This design was run with a modified .lib file in place of the original IHP SG13G2 PDK's. Gate delays, capacitances and power were changed (see the excerpt below), so these are not the results of the original IHP SG13G2. The PDK's .lef, .gds and wire RC files are unchanged.

**src/rtl/input_cond_pkg.sv**
```systemverilog
// rtl/input_cond_pkg.sv - shared constants for the input conditioner
package input_cond_pkg;
  localparam int NUM_KEYS = 4;

  localparam int DEF_DEBOUNCE_CYCLES = 1_000_000;
  localparam int DEF_REPEAT_DELAY    = 25_000_000;
  localparam int DEF_REPEAT_PERIOD   = 10_000_000;

  // Short values so simulations finish quickly
  localparam int SIM_DEBOUNCE_CYCLES = 4;
  localparam int SIM_REPEAT_DELAY    = 8;
  localparam int SIM_REPEAT_PERIOD   = 3;
endpackage

```
**src/rtl/debounce_channel.sv**
```systemverilog
// rtl/debounce_channel.sv - one channel: sync, debounce, stable level, press pulse
// Optional key auto-repeat when INPUT_COND_AUTOREPEAT_EN is defined.
module debounce_channel #(
  parameter int DEBOUNCE_CYCLES = 4,
  parameter bit INVERT          = 1'b0,
  parameter bit REPEAT          = 1'b0
`ifdef INPUT_COND_AUTOREPEAT_EN
  ,
  parameter int REPEAT_DELAY    = 8,
  parameter int REPEAT_PERIOD   = 3
`endif
) (
  input  logic clk,
  input  logic reset,
  input  logic raw,
  input  logic armed,
  output logic level,
  output logic pulse
);
  localparam int CW = (DEBOUNCE_CYCLES > 2) ? $clog2(DEBOUNCE_CYCLES) : 1;
  localparam logic [CW-1:0] CNT_LAST = CW'(DEBOUNCE_CYCLES - 1);

  logic          sync1, sync2, stable;
  logic [CW-1:0] cnt;
  logic          accept, press, rep_fire;

  assign accept = armed && (sync2 != stable) && (cnt == CNT_LAST);
  assign press  = accept && sync2;
  assign level  = stable;

  always_ff @(posedge clk) begin
    if (reset) begin
      sync1  <= 1'b0;
      sync2  <= 1'b0;
      stable <= 1'b0;
      cnt    <= '0;
      pulse  <= 1'b0;
    end else begin
      sync1 <= raw ^ INVERT;
      sync2 <= sync1;
      pulse <= press | rep_fire;
      // Until armed, follow the input silently so a held input never pulses
      if (!armed) begin
        stable <= sync2;
        cnt    <= '0;
      end else if (sync2 == stable) begin
        cnt <= '0;
      end else if (cnt == CNT_LAST) begin
        stable <= sync2;
        cnt    <= '0;
      end else begin
        cnt <= cnt + 1'b1;
      end
    end
  end

`ifdef INPUT_COND_AUTOREPEAT_EN
  if (REPEAT) begin : g_repeat
    localparam int HW = $clog2(REPEAT_DELAY + 1);
    localparam logic [HW-1:0] HOLD_LAST   = HW'(REPEAT_DELAY - 1);
    localparam logic [HW-1:0] HOLD_RELOAD = HW'(REPEAT_DELAY - REPEAT_PERIOD);

    logic          held;
    logic [HW-1:0] hold_cnt;

    // An accepted release on the same edge wins over a due repeat
    assign rep_fire = held && (hold_cnt == HOLD_LAST) && !accept;

    always_ff @(posedge clk) begin
      if (reset) begin
        held     <= 1'b0;
        hold_cnt <= '0;
      end else if (press) begin
        held     <= 1'b1;
        hold_cnt <= '0;
      end else if (accept || !stable) begin
        held     <= 1'b0;
        hold_cnt <= '0;
      end else if (held) begin
        hold_cnt <= (hold_cnt == HOLD_LAST) ? HOLD_RELOAD : hold_cnt + 1'b1;
      end
    end
  end else begin : g_no_repeat
    assign rep_fire = 1'b0;
  end
`else
  assign rep_fire = REPEAT & 1'b0;
`endif
endmodule

```
**src/rtl/input_conditioner.sv**
```systemverilog
// rtl/input_conditioner.sv - debounced levels and press pulses for key[3:0] and enter
// Auto-repeat on keys is enabled by defining INPUT_COND_AUTOREPEAT_EN.
module input_conditioner
  import input_cond_pkg::*;
#(
  parameter int DEBOUNCE_CYCLES = DEF_DEBOUNCE_CYCLES,
  parameter int REPEAT_DELAY    = DEF_REPEAT_DELAY,
  parameter int REPEAT_PERIOD   = DEF_REPEAT_PERIOD
) (
  input  logic                clock_50,
  input  logic                reset,
  input  logic [NUM_KEYS-1:0] key,
  input  logic                enter_raw,
  output logic [NUM_KEYS-1:0] key_level,
  output logic [NUM_KEYS-1:0] key_pulse,
  output logic                enter_level,
  output logic                enter_pulse
);
  localparam int AW = $clog2(DEBOUNCE_CYCLES + 1);

  if (DEBOUNCE_CYCLES < 2 || REPEAT_PERIOD < 1 || REPEAT_PERIOD > REPEAT_DELAY) begin : g_bad_params
    $error("input_conditioner: illegal debounce/repeat parameters");
  end

  logic [AW-1:0] arm_cnt;
  logic          armed;

  assign armed = (arm_cnt == AW'(DEBOUNCE_CYCLES));

  always_ff @(posedge clock_50) begin
    if (reset) begin
      arm_cnt <= '0;
    end else if (!armed) begin
      arm_cnt <= arm_cnt + 1'b1;
    end
  end

  for (genvar i = 0; i < NUM_KEYS; i++) begin : g_key
    debounce_channel #(
      .DEBOUNCE_CYCLES(DEBOUNCE_CYCLES),
      .INVERT         (1'b1),
      .REPEAT         (1'b1)
`ifdef INPUT_COND_AUTOREPEAT_EN
      ,
      .REPEAT_DELAY   (REPEAT_DELAY),
      .REPEAT_PERIOD  (REPEAT_PERIOD)
`endif
    ) u_chan (
      .clk  (clock_50),
      .reset(reset),
      .raw  (key[i]),
      .armed(armed),
      .level(key_level[i]),
      .pulse(key_pulse[i])
    );
  end

  debounce_channel #(
    .DEBOUNCE_CYCLES(DEBOUNCE_CYCLES),
    .INVERT         (1'b0),
    .REPEAT         (1'b0)
`ifdef INPUT_COND_AUTOREPEAT_EN
    ,
    .REPEAT_DELAY   (REPEAT_DELAY),
    .REPEAT_PERIOD  (REPEAT_PERIOD)
`endif
  ) u_enter (
    .clk  (clock_50),
    .reset(reset),
    .raw  (enter_raw),
    .armed(armed),
    .level(enter_level),
    .pulse(enter_pulse)
  );
endmodule

```
**config.mk**
```make
export PLATFORM = ihp-sg13g2
export DESIGN_NAME = input_conditioner
export DESIGN_NICKNAME = d
export VERILOG_FILES = /design/src/rtl/input_cond_pkg.sv /design/src/rtl/debounce_channel.sv /design/src/rtl/input_conditioner.sv
export SDC_FILE = /design/constraint.sdc
export NUM_CORES = 1
export LEC_CHECK = 0
export BUFFER_PORTS_ARGS = -buffer_cell sg13g2_buf_2
export CAP_MARGIN = 0
export CORE_ASPECT_RATIO = 0.8
export CORE_MARGIN = 25
export CORE_UTILIZATION = 46
export DETAILED_ROUTE_END_ITERATION = 8
export LIB_FILES = /design/modified/sg13g2_stdcell_typ_1p20V_25C.lib
export RECOVER_POWER = 25
export SKIP_LAST_GASP = 1
export SLEW_MARGIN = 20
export SYNTH_ARGS = -nofsm -noshare
export SYNTH_HDL_FRONTEND = slang
export SYNTH_HIERARCHICAL = 1
export SYNTH_SLANG_ARGS = --single-unit
export TNS_END_PERCENT = 5
```
**constraint.sdc**
```tcl
create_clock -name clock_50 -period 1.6 [get_ports clock_50]
set_clock_uncertainty 0.2 [all_clocks]
set_input_delay 0.08 -clock clock_50 [delete_from_list [all_inputs] [get_ports clock_50]]
set_output_delay 0.08 -clock clock_50 [all_outputs]
set_load 0.05 [all_outputs]
```
**ihp-sg13g2_excerpts/config.mk**
```make
# From ihp-sg13g2/config.mk (excerpt)
# The design's config.mk overrides what is set with ?=.
export DONT_USE_CELLS += \
sg13g2_lgcp_1 \
sg13g2_sighold \
sg13g2_slgcp_1 \
sg13g2_dfrbp_2
export MIN_ROUTING_LAYER    ?= Metal2
export MAX_ROUTING_LAYER    ?= Metal5
```
**ihp-sg13g2_excerpts/tech.lef**
```lef
# From ihp-sg13g2/lef/sg13g2_tech.lef (excerpt)
LAYER Metal2
  TYPE ROUTING ;
  DIRECTION VERTICAL ;
  PITCH 0.48 ;
  WIDTH 0.20 ;
END Metal2
LAYER Metal3
  TYPE ROUTING ;
  DIRECTION HORIZONTAL ;
  PITCH 0.42 ;
  WIDTH 0.20 ;
END Metal3
LAYER Metal4
  TYPE ROUTING ;
  DIRECTION VERTICAL ;
  PITCH 0.48 ;
  WIDTH 0.20 ;
END Metal4
LAYER Metal5
  TYPE ROUTING ;
  DIRECTION HORIZONTAL ;
  PITCH 0.42 ;
  WIDTH 0.20 ;
END Metal5
# From ihp-sg13g2/lef/sg13g2_stdcell.lef (excerpt)
SITE CoreSite
  CLASS CORE ;
  SIZE 0.48 BY 3.78 ;
END CoreSite
```
**ihp-sg13g2_excerpts/setRC.tcl**
```tcl
# From ihp-sg13g2/setRC.tcl (excerpt)
# Resistance in kohm and capacitance in pF, per um of wire. Final timing uses extracted values instead.
set_layer_rc -layer Metal2 -resistance 2.53519E-03 -capacitance 1.69121E-04
set_layer_rc -layer Metal3 -resistance 1.54329E-03 -capacitance 1.82832E-04
set_layer_rc -layer Metal4 -resistance 6.31424E-04 -capacitance 1.66454E-04
set_layer_rc -layer Metal5 -resistance 6.84051E-04 -capacitance 8.57431E-05
set_wire_rc -signal -resistance 2.07259E-03 -capacitance 1.73072E-04
set_wire_rc -clock -resistance 2.48603E-03 -capacitance 1.44812E-04
```
**ihp-sg13g2_excerpts/modified/cells.lib**
```liberty
/* modified .lib: these are not the original PDK's values */
/* An excerpt, not the whole library; the values are the modified ones that the flow read. Cells:
   for some kinds of gate, the type with the most instances after synthesis. It also covers part of
   the worst setup path after synthesis. Some of that path's arcs have their delay table, with only
   the index points near the path's slews and loads. Further tables are examples, with their first
   few index points only. Everything else is left out. */
/* /design/modified/sg13g2_stdcell_typ_1p20V_25C.lib (modified) */
library (sg13g2_stdcell_typ_1p20V_25C) {
  delay_model : table_lookup;
  capacitive_load_unit (1,pf);
  leakage_power_unit : "1pW";
  time_unit : "1ns";
  voltage_unit : "1V";
  nom_voltage : 1.2;
  power_lut_template (POWER_7x7ds1) {
    variable_1 : input_transition_time;
    variable_2 : total_output_net_capacitance;
  }
  lu_table_template (TIMING_DELAY_7x7ds1) {
    variable_1 : input_net_transition;
    variable_2 : total_output_net_capacitance;
  }
  power_lut_template (passive_POWER_7x1ds1) {
    variable_1 : input_transition_time;
  }
  cell (sg13g2_a22oi_1) {
    area : 10.8486;
    cell_leakage_power : 233.293;
    pin (Y) {
      direction : "output";
      function : "!((A1*A2)+(B1*B2))";
      max_capacitance : 0.3;
      timing () {
        related_pin : "A1";
        timing_sense : negative_unate;
        timing_type : combinational;
        cell_rise (TIMING_DELAY_7x7ds1) {
          index_1 ("0.0186, 0.0966, 0.174");
          index_2 ("0.001, 0.0234, 0.039");
          values ( \
            "0.0329859, 0.113185, 0.168202", \
            "0.0500371, 0.133502, 0.188746", \
            "0.0601768, 0.150413, 0.206151" \
          );
        }
      }
    }
    pin (A1) {
      direction : "input";
      capacitance : 0.00307257;
      rise_capacitance : 0.00304976;
      fall_capacitance : 0.00309538;
    }
    pin (A2) {
      direction : "input";
      capacitance : 0.00306473;
      rise_capacitance : 0.00311559;
      fall_capacitance : 0.00301389;
    }
    pin (B1) {
      direction : "input";
      capacitance : 0.00300749;
      rise_capacitance : 0.0031433;
      fall_capacitance : 0.00287169;
    }
    pin (B2) {
      direction : "input";
      capacitance : 0.00298524;
      rise_capacitance : 0.003048;
      fall_capacitance : 0.00292248;
    }
  }
  cell (sg13g2_and3_1) {
    area : 12.7008;
    cell_leakage_power : 214.127;
    pin (X) {
      direction : "output";
      function : "(A*B*C)";
      max_capacitance : 0.3;
      timing () {
        related_pin : "A";
        timing_sense : positive_unate;
        timing_type : combinational;
        cell_rise (TIMING_DELAY_7x7ds1) {
          index_1 ("0.0186, 0.0966, 0.174");
          index_2 ("0.001, 0.0234");
          values ( \
            "0.0656273, 0.120821", \
            "0.088841, 0.144407", \
            "0.10574, 0.162426" \
          );
        }
      }
    }
    pin (A) {
      direction : "input";
      capacitance : 0.00172429;
      rise_capacitance : 0.00171945;
      fall_capacitance : 0.00172912;
    }
    pin (B) {
      direction : "input";
      capacitance : 0.0017098;
      rise_capacitance : 0.00173844;
      fall_capacitance : 0.00168116;
    }
    pin (C) {
      direction : "input";
      capacitance : 0.00171529;
      rise_capacitance : 0.00175209;
      fall_capacitance : 0.00167848;
    }
  }
  cell (sg13g2_buf_1) {
    area : 7.2576;
    cell_leakage_power : 210.705;
    pin (X) {
      direction : "output";
      function : "A";
      max_capacitance : 0.3;
      timing () {
        related_pin : "A";
        timing_sense : positive_unate;
        timing_type : combinational;
        cell_fall (TIMING_DELAY_7x7ds1) {
          index_1 ("0.0186, 0.0966");
          index_2 ("0.001, 0.0234, 0.039");
          values ( \
            "0.0400507, 0.0819972, 0.108508", \
            "0.0649658, 0.108023, 0.134585" \
          );
        }
      }
    }
    pin (A) {
      direction : "input";
      capacitance : 0.00165227;
      rise_capacitance : 0.00167369;
      fall_capacitance : 0.00163086;
    }
  }
  cell (sg13g2_dfrbpq_1) {
    area : 48.9888;
    cell_leakage_power : 816.826;
    pin (Q) {
      direction : "output";
      function : "IQ";
      max_capacitance : 0.3;
      timing () {
        related_pin : "CLK";
        timing_sense : non_unate;
        timing_type : rising_edge;
        cell_fall (TIMING_DELAY_7x7ds1) {
          index_1 ("0.0186, 0.0966, 0.174");
          index_2 ("0.001, 0.0234");
          values ( \
            "0.134228, 0.181933", \
            "0.166948, 0.214762", \
            "0.188944, 0.236733" \
          );
        }
      }
    }
    pin (CLK) {
      direction : "input";
      capacitance : 0.00213265;
      rise_capacitance : 0.0022864;
      fall_capacitance : 0.00195328;
      internal_power () {
        rise_power (passive_POWER_7x1ds1) {
          index_1 ("0.0186, 0.0966, 0.174");
          values ( \
            "0.00762229, 0.00735574, 0.00737396" \
          );
        }
      }
    }
    pin (D) {
      direction : "input";
      capacitance : 0.00109311;
      rise_capacitance : 0.00108534;
      fall_capacitance : 0.00110088;
    }
    pin (RESET_B) {
      direction : "input";
      capacitance : 0.00391673;
      rise_capacitance : 0.00392437;
      fall_capacitance : 0.00391035;
    }
    ff (IQ,IQN) {
      clear : "RESET_B'";
      clocked_on : "CLK";
      next_state : "D";
    }
  }
  cell (sg13g2_inv_1) {
    area : 5.4432;
    cell_leakage_power : 142.387;
    pin (Y) {
      direction : "output";
      function : "!(A)";
      max_capacitance : 0.3;
      timing () {
        related_pin : "A";
        timing_sense : negative_unate;
        timing_type : combinational;
        cell_rise (TIMING_DELAY_7x7ds1) {
          index_1 ("0.0186, 0.0966, 0.174");
          index_2 ("0.001, 0.0234");
          values ( \
            "0.0189195, 0.0781051", \
            "0.0366467, 0.117189", \
            "0.0455026, 0.148148" \
          );
        }
      }
    }
    pin (A) {
      direction : "input";
      capacitance : 0.0029248;
      rise_capacitance : 0.00297758;
      fall_capacitance : 0.00287202;
    }
  }
  cell (sg13g2_mux2_1) {
    area : 18.144;
    cell_leakage_power : 263.583;
    pin (X) {
      direction : "output";
      function : "(!S*A0)+(S*A1)";
      max_capacitance : 0.3;
      timing () {
        related_pin : "A0";
        timing_sense : positive_unate;
        timing_type : combinational;
        cell_rise (TIMING_DELAY_7x7ds1) {
          index_1 ("0.0186, 0.0966, 0.174");
          index_2 ("0.001, 0.0234");
          values ( \
            "0.0676534, 0.128128", \
            "0.0980647, 0.158824", \
            "0.118759, 0.180283" \
          );
        }
      }
    }
    pin (A0) {
      direction : "input";
      capacitance : 0.00230786;
      rise_capacitance : 0.0023431;
      fall_capacitance : 0.00227261;
    }
    pin (A1) {
      direction : "input";
      capacitance : 0.00239423;
      rise_capacitance : 0.00242933;
      fall_capacitance : 0.00235913;
    }
    pin (S) {
      direction : "input";
      capacitance : 0.00419176;
      rise_capacitance : 0.00423017;
      fall_capacitance : 0.00415334;
    }
  }
  cell (sg13g2_nand2b_1) {
    area : 9.072;
    pin (Y) {
      direction : "output";
      function : "!(!A_N*B)";
      max_capacitance : 0.3;
      timing () {
        related_pin : "A_N";
        timing_sense : positive_unate;
        timing_type : combinational;
        cell_fall (TIMING_DELAY_7x7ds1) {
          index_1 ("0.0186, 0.0966");
          index_2 ("0.001, 0.0234");
          values ( \
            "0.0350842, 0.0888642", \
            "0.0531205, 0.107233" \
          );
        }
      }
    }
    pin (A_N) {
      direction : "input";
      capacitance : 0.00168163;
      rise_capacitance : 0.00170407;
      fall_capacitance : 0.0016592;
    }
    pin (B) {
      direction : "input";
      capacitance : 0.00226903;
      rise_capacitance : 0.00235778;
      fall_capacitance : 0.00218028;
    }
  }
  cell (sg13g2_nand4_1) {
    area : 10.8864;
    cell_leakage_power : 163.914;
    pin (Y) {
      direction : "output";
      function : "!(A*B*C*D)";
      max_capacitance : 0.3;
    }
    pin (A) {
      direction : "input";
      capacitance : 0.00215327;
      rise_capacitance : 0.00217685;
      fall_capacitance : 0.00212969;
    }
    pin (B) {
      direction : "input";
      capacitance : 0.00225775;
      rise_capacitance : 0.00233023;
      fall_capacitance : 0.00218527;
    }
    pin (C) {
      direction : "input";
      capacitance : 0.0022718;
      rise_capacitance : 0.00235381;
      fall_capacitance : 0.00218979;
    }
    pin (D) {
      direction : "input";
      capacitance : 0.00224951;
      rise_capacitance : 0.00234095;
      fall_capacitance : 0.00215806;
    }
  }
  cell (sg13g2_nor3_1) {
    area : 9.072;
    cell_leakage_power : 199.677;
    pin (Y) {
      direction : "output";
      function : "!(A+B+C)";
      max_capacitance : 0.3;
      timing () {
        related_pin : "A";
        timing_sense : negative_unate;
        timing_type : combinational;
        cell_rise (TIMING_DELAY_7x7ds1) {
          index_1 ("0.0186, 0.0966, 0.174");
          index_2 ("0.001, 0.0234, 0.039");
          values ( \
            "0.0752313, 0.27009, 0.403899", \
            "0.100293, 0.296924, 0.431153", \
            "0.115514, 0.318189, 0.452628" \
          );
        }
      }
      internal_power () {
        related_pin : "C";
        rise_power (POWER_7x7ds1) {
          index_1 ("0.0186, 0.0966, 0.174");
          index_2 ("0.001, 0.0234");
          values ( \
            "0.0018361, 0.00203807", \
            "0.00175266, 0.00190547", \
            "0.00182546, 0.001871" \
          );
        }
      }
    }
    pin (A) {
      direction : "input";
      capacitance : 0.00210769;
      rise_capacitance : 0.00207909;
      fall_capacitance : 0.00213627;
    }
    pin (B) {
      direction : "input";
      capacitance : 0.00211558;
      rise_capacitance : 0.00210885;
      fall_capacitance : 0.00212232;
    }
    pin (C) {
      direction : "input";
      capacitance : 0.00202913;
      rise_capacitance : 0.00208333;
      fall_capacitance : 0.00197494;
    }
  }
  cell (sg13g2_o21ai_1) {
    area : 9.072;
    cell_leakage_power : 189.96;
    pin (Y) {
      direction : "output";
      function : "!((A1+A2)*B1)";
      max_capacitance : 0.3;
      timing () {
        related_pin : "A1";
        timing_sense : negative_unate;
        timing_type : combinational;
        cell_rise (TIMING_DELAY_7x7ds1) {
          index_1 ("0.0186, 0.0966, 0.174");
          index_2 ("0.001, 0.0234");
          values ( \
            "0.043447, 0.145358", \
            "0.0619764, 0.166421", \
            "0.0740246, 0.184447" \
          );
        }
      }
    }
    pin (A1) {
      direction : "input";
      capacitance : 0.00293325;
      rise_capacitance : 0.00301384;
      fall_capacitance : 0.00285266;
    }
    pin (A2) {
      direction : "input";
      capacitance : 0.00290632;
      rise_capacitance : 0.00306896;
      fall_capacitance : 0.00274368;
    }
    pin (B1) {
      direction : "input";
      capacitance : 0.00279238;
      rise_capacitance : 0.00287067;
      fall_capacitance : 0.00271409;
    }
  }
  cell (sg13g2_or4_1) {
    area : 14.5152;
    cell_leakage_power : 223.396;
    pin (X) {
      direction : "output";
      function : "(A+B+C+D)";
      max_capacitance : 0.3;
    }
    pin (A) {
      direction : "input";
      capacitance : 0.00178562;
      rise_capacitance : 0.0017947;
      fall_capacitance : 0.00177653;
    }
    pin (B) {
      direction : "input";
      capacitance : 0.00172303;
      rise_capacitance : 0.00174725;
      fall_capacitance : 0.00169882;
    }
    pin (C) {
      direction : "input";
      capacitance : 0.00170043;
      rise_capacitance : 0.00173561;
      fall_capacitance : 0.00166526;
    }
    pin (D) {
      direction : "input";
      capacitance : 0.00164378;
      rise_capacitance : 0.00171573;
      fall_capacitance : 0.00157183;
    }
  }
  cell (sg13g2_or4_2) {
    area : 16.3296;
    pin (X) {
      direction : "output";
      function : "(A+B+C+D)";
      max_capacitance : 0.6;
      timing () {
        related_pin : "D";
        timing_sense : positive_unate;
        timing_type : combinational;
        cell_fall (TIMING_DELAY_7x7ds1) {
          index_1 ("0.0186, 0.0966, 0.174");
          index_2 ("0.001, 0.0468, 0.078");
          values ( \
            "0.119565, 0.18701, 0.216052", \
            "0.136133, 0.203415, 0.232468", \
            "0.153268, 0.220759, 0.249683" \
          );
        }
      }
    }
    pin (A) {
      direction : "input";
      capacitance : 0.00177186;
      rise_capacitance : 0.00177923;
      fall_capacitance : 0.00176449;
    }
    pin (B) {
      direction : "input";
      capacitance : 0.00172164;
      rise_capacitance : 0.0017438;
      fall_capacitance : 0.00169948;
    }
    pin (C) {
      direction : "input";
      capacitance : 0.00169981;
      rise_capacitance : 0.00173343;
      fall_capacitance : 0.0016662;
    }
    pin (D) {
      direction : "input";
      capacitance : 0.00164086;
      rise_capacitance : 0.0017134;
      fall_capacitance : 0.00156833;
    }
  }
  cell (sg13g2_tiehi) {
    area : 7.2576;
    cell_leakage_power : 99.293;
    pin (L_HI) {
      direction : "output";
      function : "1";
    }
  }
  cell (sg13g2_xnor2_1) {
    area : 14.5152;
    cell_leakage_power : 274.621;
    pin (Y) {
      direction : "output";
      function : "!(A^B)";
      max_capacitance : 0.3;
      timing () {
        related_pin : "A";
        timing_sense : non_unate;
        timing_type : combinational;
        cell_rise (TIMING_DELAY_7x7ds1) {
          index_1 ("0.0186, 0.0966");
          index_2 ("0.001, 0.0234");
          values ( \
            "0.0473246, 0.162181", \
            "0.0712859, 0.190167" \
          );
        }
      }
      internal_power () {
        related_pin : "B";
        rise_power (POWER_7x7ds1) {
          index_1 ("0.0186, 0.0966");
          index_2 ("0.001, 0.0234");
          values ( \
            "0.00636373, 0.00633728", \
            "0.00609398, 0.0062201" \
          );
        }
      }
    }
    pin (A) {
      direction : "input";
      capacitance : 0.0037666;
      rise_capacitance : 0.00378884;
      fall_capacitance : 0.00374436;
    }
    pin (B) {
      direction : "input";
      capacitance : 0.00340917;
      rise_capacitance : 0.00342344;
      fall_capacitance : 0.0033949;
    }
  }
}
```
Results with the modified .lib:
# Use of the excerpt's cells after synthesis
[synth_cell_usage]
columns = ["lib_cell", "n", "total_area_um2"]
rows = [
  ["dfrbpq_1", 140, 6858.4],
  ["nor3_1", 104, 943.5],
  ["xnor2_1", 69, 1001.5],
  ["nand4_1", 40, 435.5],
  ["inv_1", 34, 185.1],
  ["buf_1", 22, 159.7],
  ["mux2_1", 18, 326.6],
  ["and3_1", 10, 127.0],
  ["or4_1", 6, 87.1],
  ["tiehi", 6, 43.5],
  ["o21ai_1", 5, 45.4],
  ["a22oi_1", 4, 43.4],
  ["nand2b_1", 3, 27.2],
  ["or4_2", 1, 16.3],
  ["other types (16)", 285, 2894.0],
  ["total", 747, 13194.2],
]

# Worst setup path after synthesis, arc by arc
# Ideal clock, no wire load.
[synth_path_start]
path_type = "register to register"
launch_clk_at_ns = 0.0000
[synth_arcs]
columns = ["lib_cell", "pins", "edge_in_out", "input_transition_ns", "load_pF", "cell_delay_ns", "out_arrival_ns"]
rows = [
  ["dfrbpq_1", "CLK to Q", "rise to fall", 0.0000, 0.0118, 0.1495, 0.1495],
  ["or4_1", "B to X", "fall to fall", 0.0396, 0.0016, 0.1220, 0.2716],
  ["or4_2", "D to X", "fall to fall", 0.0240, 0.0020, 0.1222, 0.3937],
  ["nor3_1", "C to Y", "fall to rise", 0.0322, 0.0394, 0.3930, 0.7867],
  ["nand2b_1", "B to Y", "rise to fall", 0.5056, 0.0037, 0.0733, 0.8600],
  ["nand2b_1", "A_N to Y", "fall to fall", 0.0516, 0.0033, 0.0483, 0.9083],
  ["buf_1", "A to X", "fall to fall", 0.0214, 0.0208, 0.0781, 0.9864],
  ["buf_1", "A to X", "fall to fall", 0.0549, 0.0214, 0.0903, 1.0766],
  ["nor3_1", "A to Y", "fall to rise", 0.0564, 0.0011, 0.0881, 1.1648],
]
[synth_path_end]
arrival_time_ns = 1.1648
t_required_ns = 1.2891
path_slack_ns = 0.1244

Results with the modified .lib:
==> metrics.txt <==
outcome finished with violations; failing checks fanout limit; Slowest Stage Delay on Critical Path ~170 ps; 1st-pass router iterations 4; total inserted antenna cells 0; latest clock arrival within the worst-skew pair 240 ps; number of cells upsized or downsized after cts 0; power density cells 416.5 mW/mm^2; die height 201.5 microns; Critical path buffers and inverters 3; type of origin of the critical path flop; global-route total usage across every layer 5.421%; Post-CTS Hold Buffers 12; pin count of the biggest net entering global routing 17; clock tree buffer depth 3; Syn Std Cell Area 0.01319 sq mm; Well Taps 0; number of antenna violations at the first check in global routing 0; synthesized area divided by synthesized cell count 17.66 sq um; # setup viols final 0; sequential element share of the synthesized area 51.98%; boundary pin count 17; total DRC errors in the routed layout 0; per-cell via count in the routed design 5.504; Final Hold Vio Count 0; worst min path class flop to flop; number of global-route vias before repair between 5k and 6k; period utilization a little under nine tenths; cell family with most CP delay simple AND/OR/NAND/NOR gates; category of the most critical setup path flop to flop; Maximum Capacitance Violations 0; Worst Path Required ~1500 ps; average wire length per cell after detail routing 18.90 microns; setup repair bufs after CTS 0; unrepaired setup endpoints after global routing false; slew at the pin with the worst max-slew slack 263.4 ps; Starting DRT DRC Count 267; layout cell share with drive strength beyond 1 between 8 and 9%; number of max-fanout violations in the final report 1; register bit total from synthesis 140; Crit Path Max Fanout 8; overall die area 0.04822 sq mm; final WL 18640 microns; Setup WS post-layout 234.1 ps; number of rows in the core area 39; area grow syn2layout 22.18%; Die Wd 239.4 microns; Critical-path top delay cell sg13g2_dfrbpq_1; total via count in the routed design 5427; CTS clock-pin slew for the worst setup and hold paths 20 ps; last weighted congestion value of the routability-driven placer 0.4531; worst-case vdd ir drop 8905 uV; Core Box Area 0.02781 sq mm; Metal4 wire length 148 microns; Worst Path Arrival between 1000 and 1500 ps; wire length on Metal2 approximately 10000 microns; Synth Flop Type sg13g2_dfrbpq_1; final-layout worst hold slack 22.76 ps; count of distinct cell types in the synthesized netlist 30; Yosys warning total 8; antenna viol nets, final 0; category of the worst setup path capture point flop; nets 983; # clock sinks between 100 and 150; Period minus WS final 1366 ps; Post-Place Worst Slack 225.4 ps; Static Leak between 1 and 1.5 uW; total global routing overflow 0; CTS Root Buffer Type sg13g2_buf_8; Final Instance Count excl. Fillers a little under 1k; global-route wire length before repair between 30000 and 40000 microns; DP Cell Count 913; commonest non-fill, non-tap cells in the layout 140 x sg13g2_dfrbpq_1, 140 x sg13g2_tiehi, 105 x sg13g2_nor3_1, 71 x sg13g2_nor2_1, 69 x sg13g2_xnor2_1; number of clock buffers inserted by TritonCTS 49; initial standard-cell utilization of the core 47.45%; H-Tree Level Count 5; CTS tree built; half-perimeter wire length of the detailed placement result between 10000 and 15000 microns; Syn Inst Count 747; top routing layer used Metal5; worst slew margin relative to its limit 89.49%; PortBufs 16; count of pins over their slew limit 0; Metal3 wire length roughly 8400 microns; Total Power Consumption 6714 uW; total negative slack for setup checks 0 ps; worst-path cell chain nor4_1 -> nand4_1 -> nor3_1 -> buf_1 -> nand3_1 -> buf_2 -> buf_1 -> nor3_1; Max Freq approximately 0.73 GHz
## sequential cells by signal (all words and copies together) (netlist names)
signal and cells:
u_enter/sync2 1, g_key.u_chan/cnt 80, u_enter/cnt 20, g_key.u_chan/sync2 4, g_key.u_chan/sync1 4, arm_cnt 20
u_enter/sync1 1, u_enter/pulse 1, u_enter/level 1, g_key.u_chan/level 4, g_key.u_chan/pulse 4
## metrics by stage
stage               cell area (sq um)  util, %
floorplan                       14170        -
global placement                14340    51.56
detailed placement              14340    51.56
CTS                             16150    58.07
global route                    16120    57.97
finish                          16120    57.97
## final cells by class
class	instances	area, sq um
inverters	34	185.1
repair buffers	79	698.5
tie cells	140	1016
flip-flops and latches	140	6858
multi-input cells	532	5750
fillers	1485	11690
clock buffers	61	1613
## worst register-to-register path: cells and delay by family (launching register included)
kind	cells	stage delay, ps
DFF	1	170
and+or+nand+nor	5	570
buffers and inverters	3	310
## cells in the mapped netlist (10+ instances only)
cell             number  area share, %
sg13g2_nor4_1        39            3.2
sg13g2_nor3_1       104            7.2
sg13g2_nand2_1       31            1.7
sg13g2_nand3_1       36            2.5
sg13g2_nor2b_1       27            1.9
sg13g2_and3_1        10           0.96
sg13g2_inv_1         34            1.4
sg13g2_mux2_1        18            2.5
sg13g2_buf_1         22            1.2
sg13g2_xor2_1        31            3.4
sg13g2_nand4_1       40            3.3
sg13g2_nor2_1        71            3.9
sg13g2_dfrbpq_1     140             52
sg13g2_xnor2_1       69            7.6
## routing by layer
layer   track usage [%]  up-vias
Metal1                -     3059
Metal2            13.13     2315
Metal3            9.033       51
Metal4                0        2
Metal5                0        -
## logic make-up after synthesis
family	Yosys count	share of synthesized area (%)
simple gates	404	29.41
buf+inv	69	4.057
flops	140	51.98
mux	18	2.475
other cells	6	0.3300
xor+xnor	100	11.00
compound gates	10	0.7414
## power by group
| group | internal [uW] | total (uW) | switching, uW |
|---|---|---|---|
| Combinational | 27.9 | 85.3 | 57.2 |
| Sequential | 3300 | 3310 | 9.48 |
| Clock | 2320 | 3320 | 1010 |
| Total | 5640 | 6710 | 1070 |
## worst paths after layout
path,from,to,slack [ps],cells after the start
worst max-delay path,arm_cnt[11],g_key[0].u_chan/cnt[2],230,8
worst min-delay path,g_key[0].u_chan/sync1,g_key[0].u_chan/sync2,20,1
worst max register to register,arm_cnt[11],g_key[0].u_chan/cnt[2],230,8
worst min register to register,g_key[0].u_chan/sync1,g_key[0].u_chan/sync2,20,1
No activity file was read; power rests on OpenSTA's default activity.
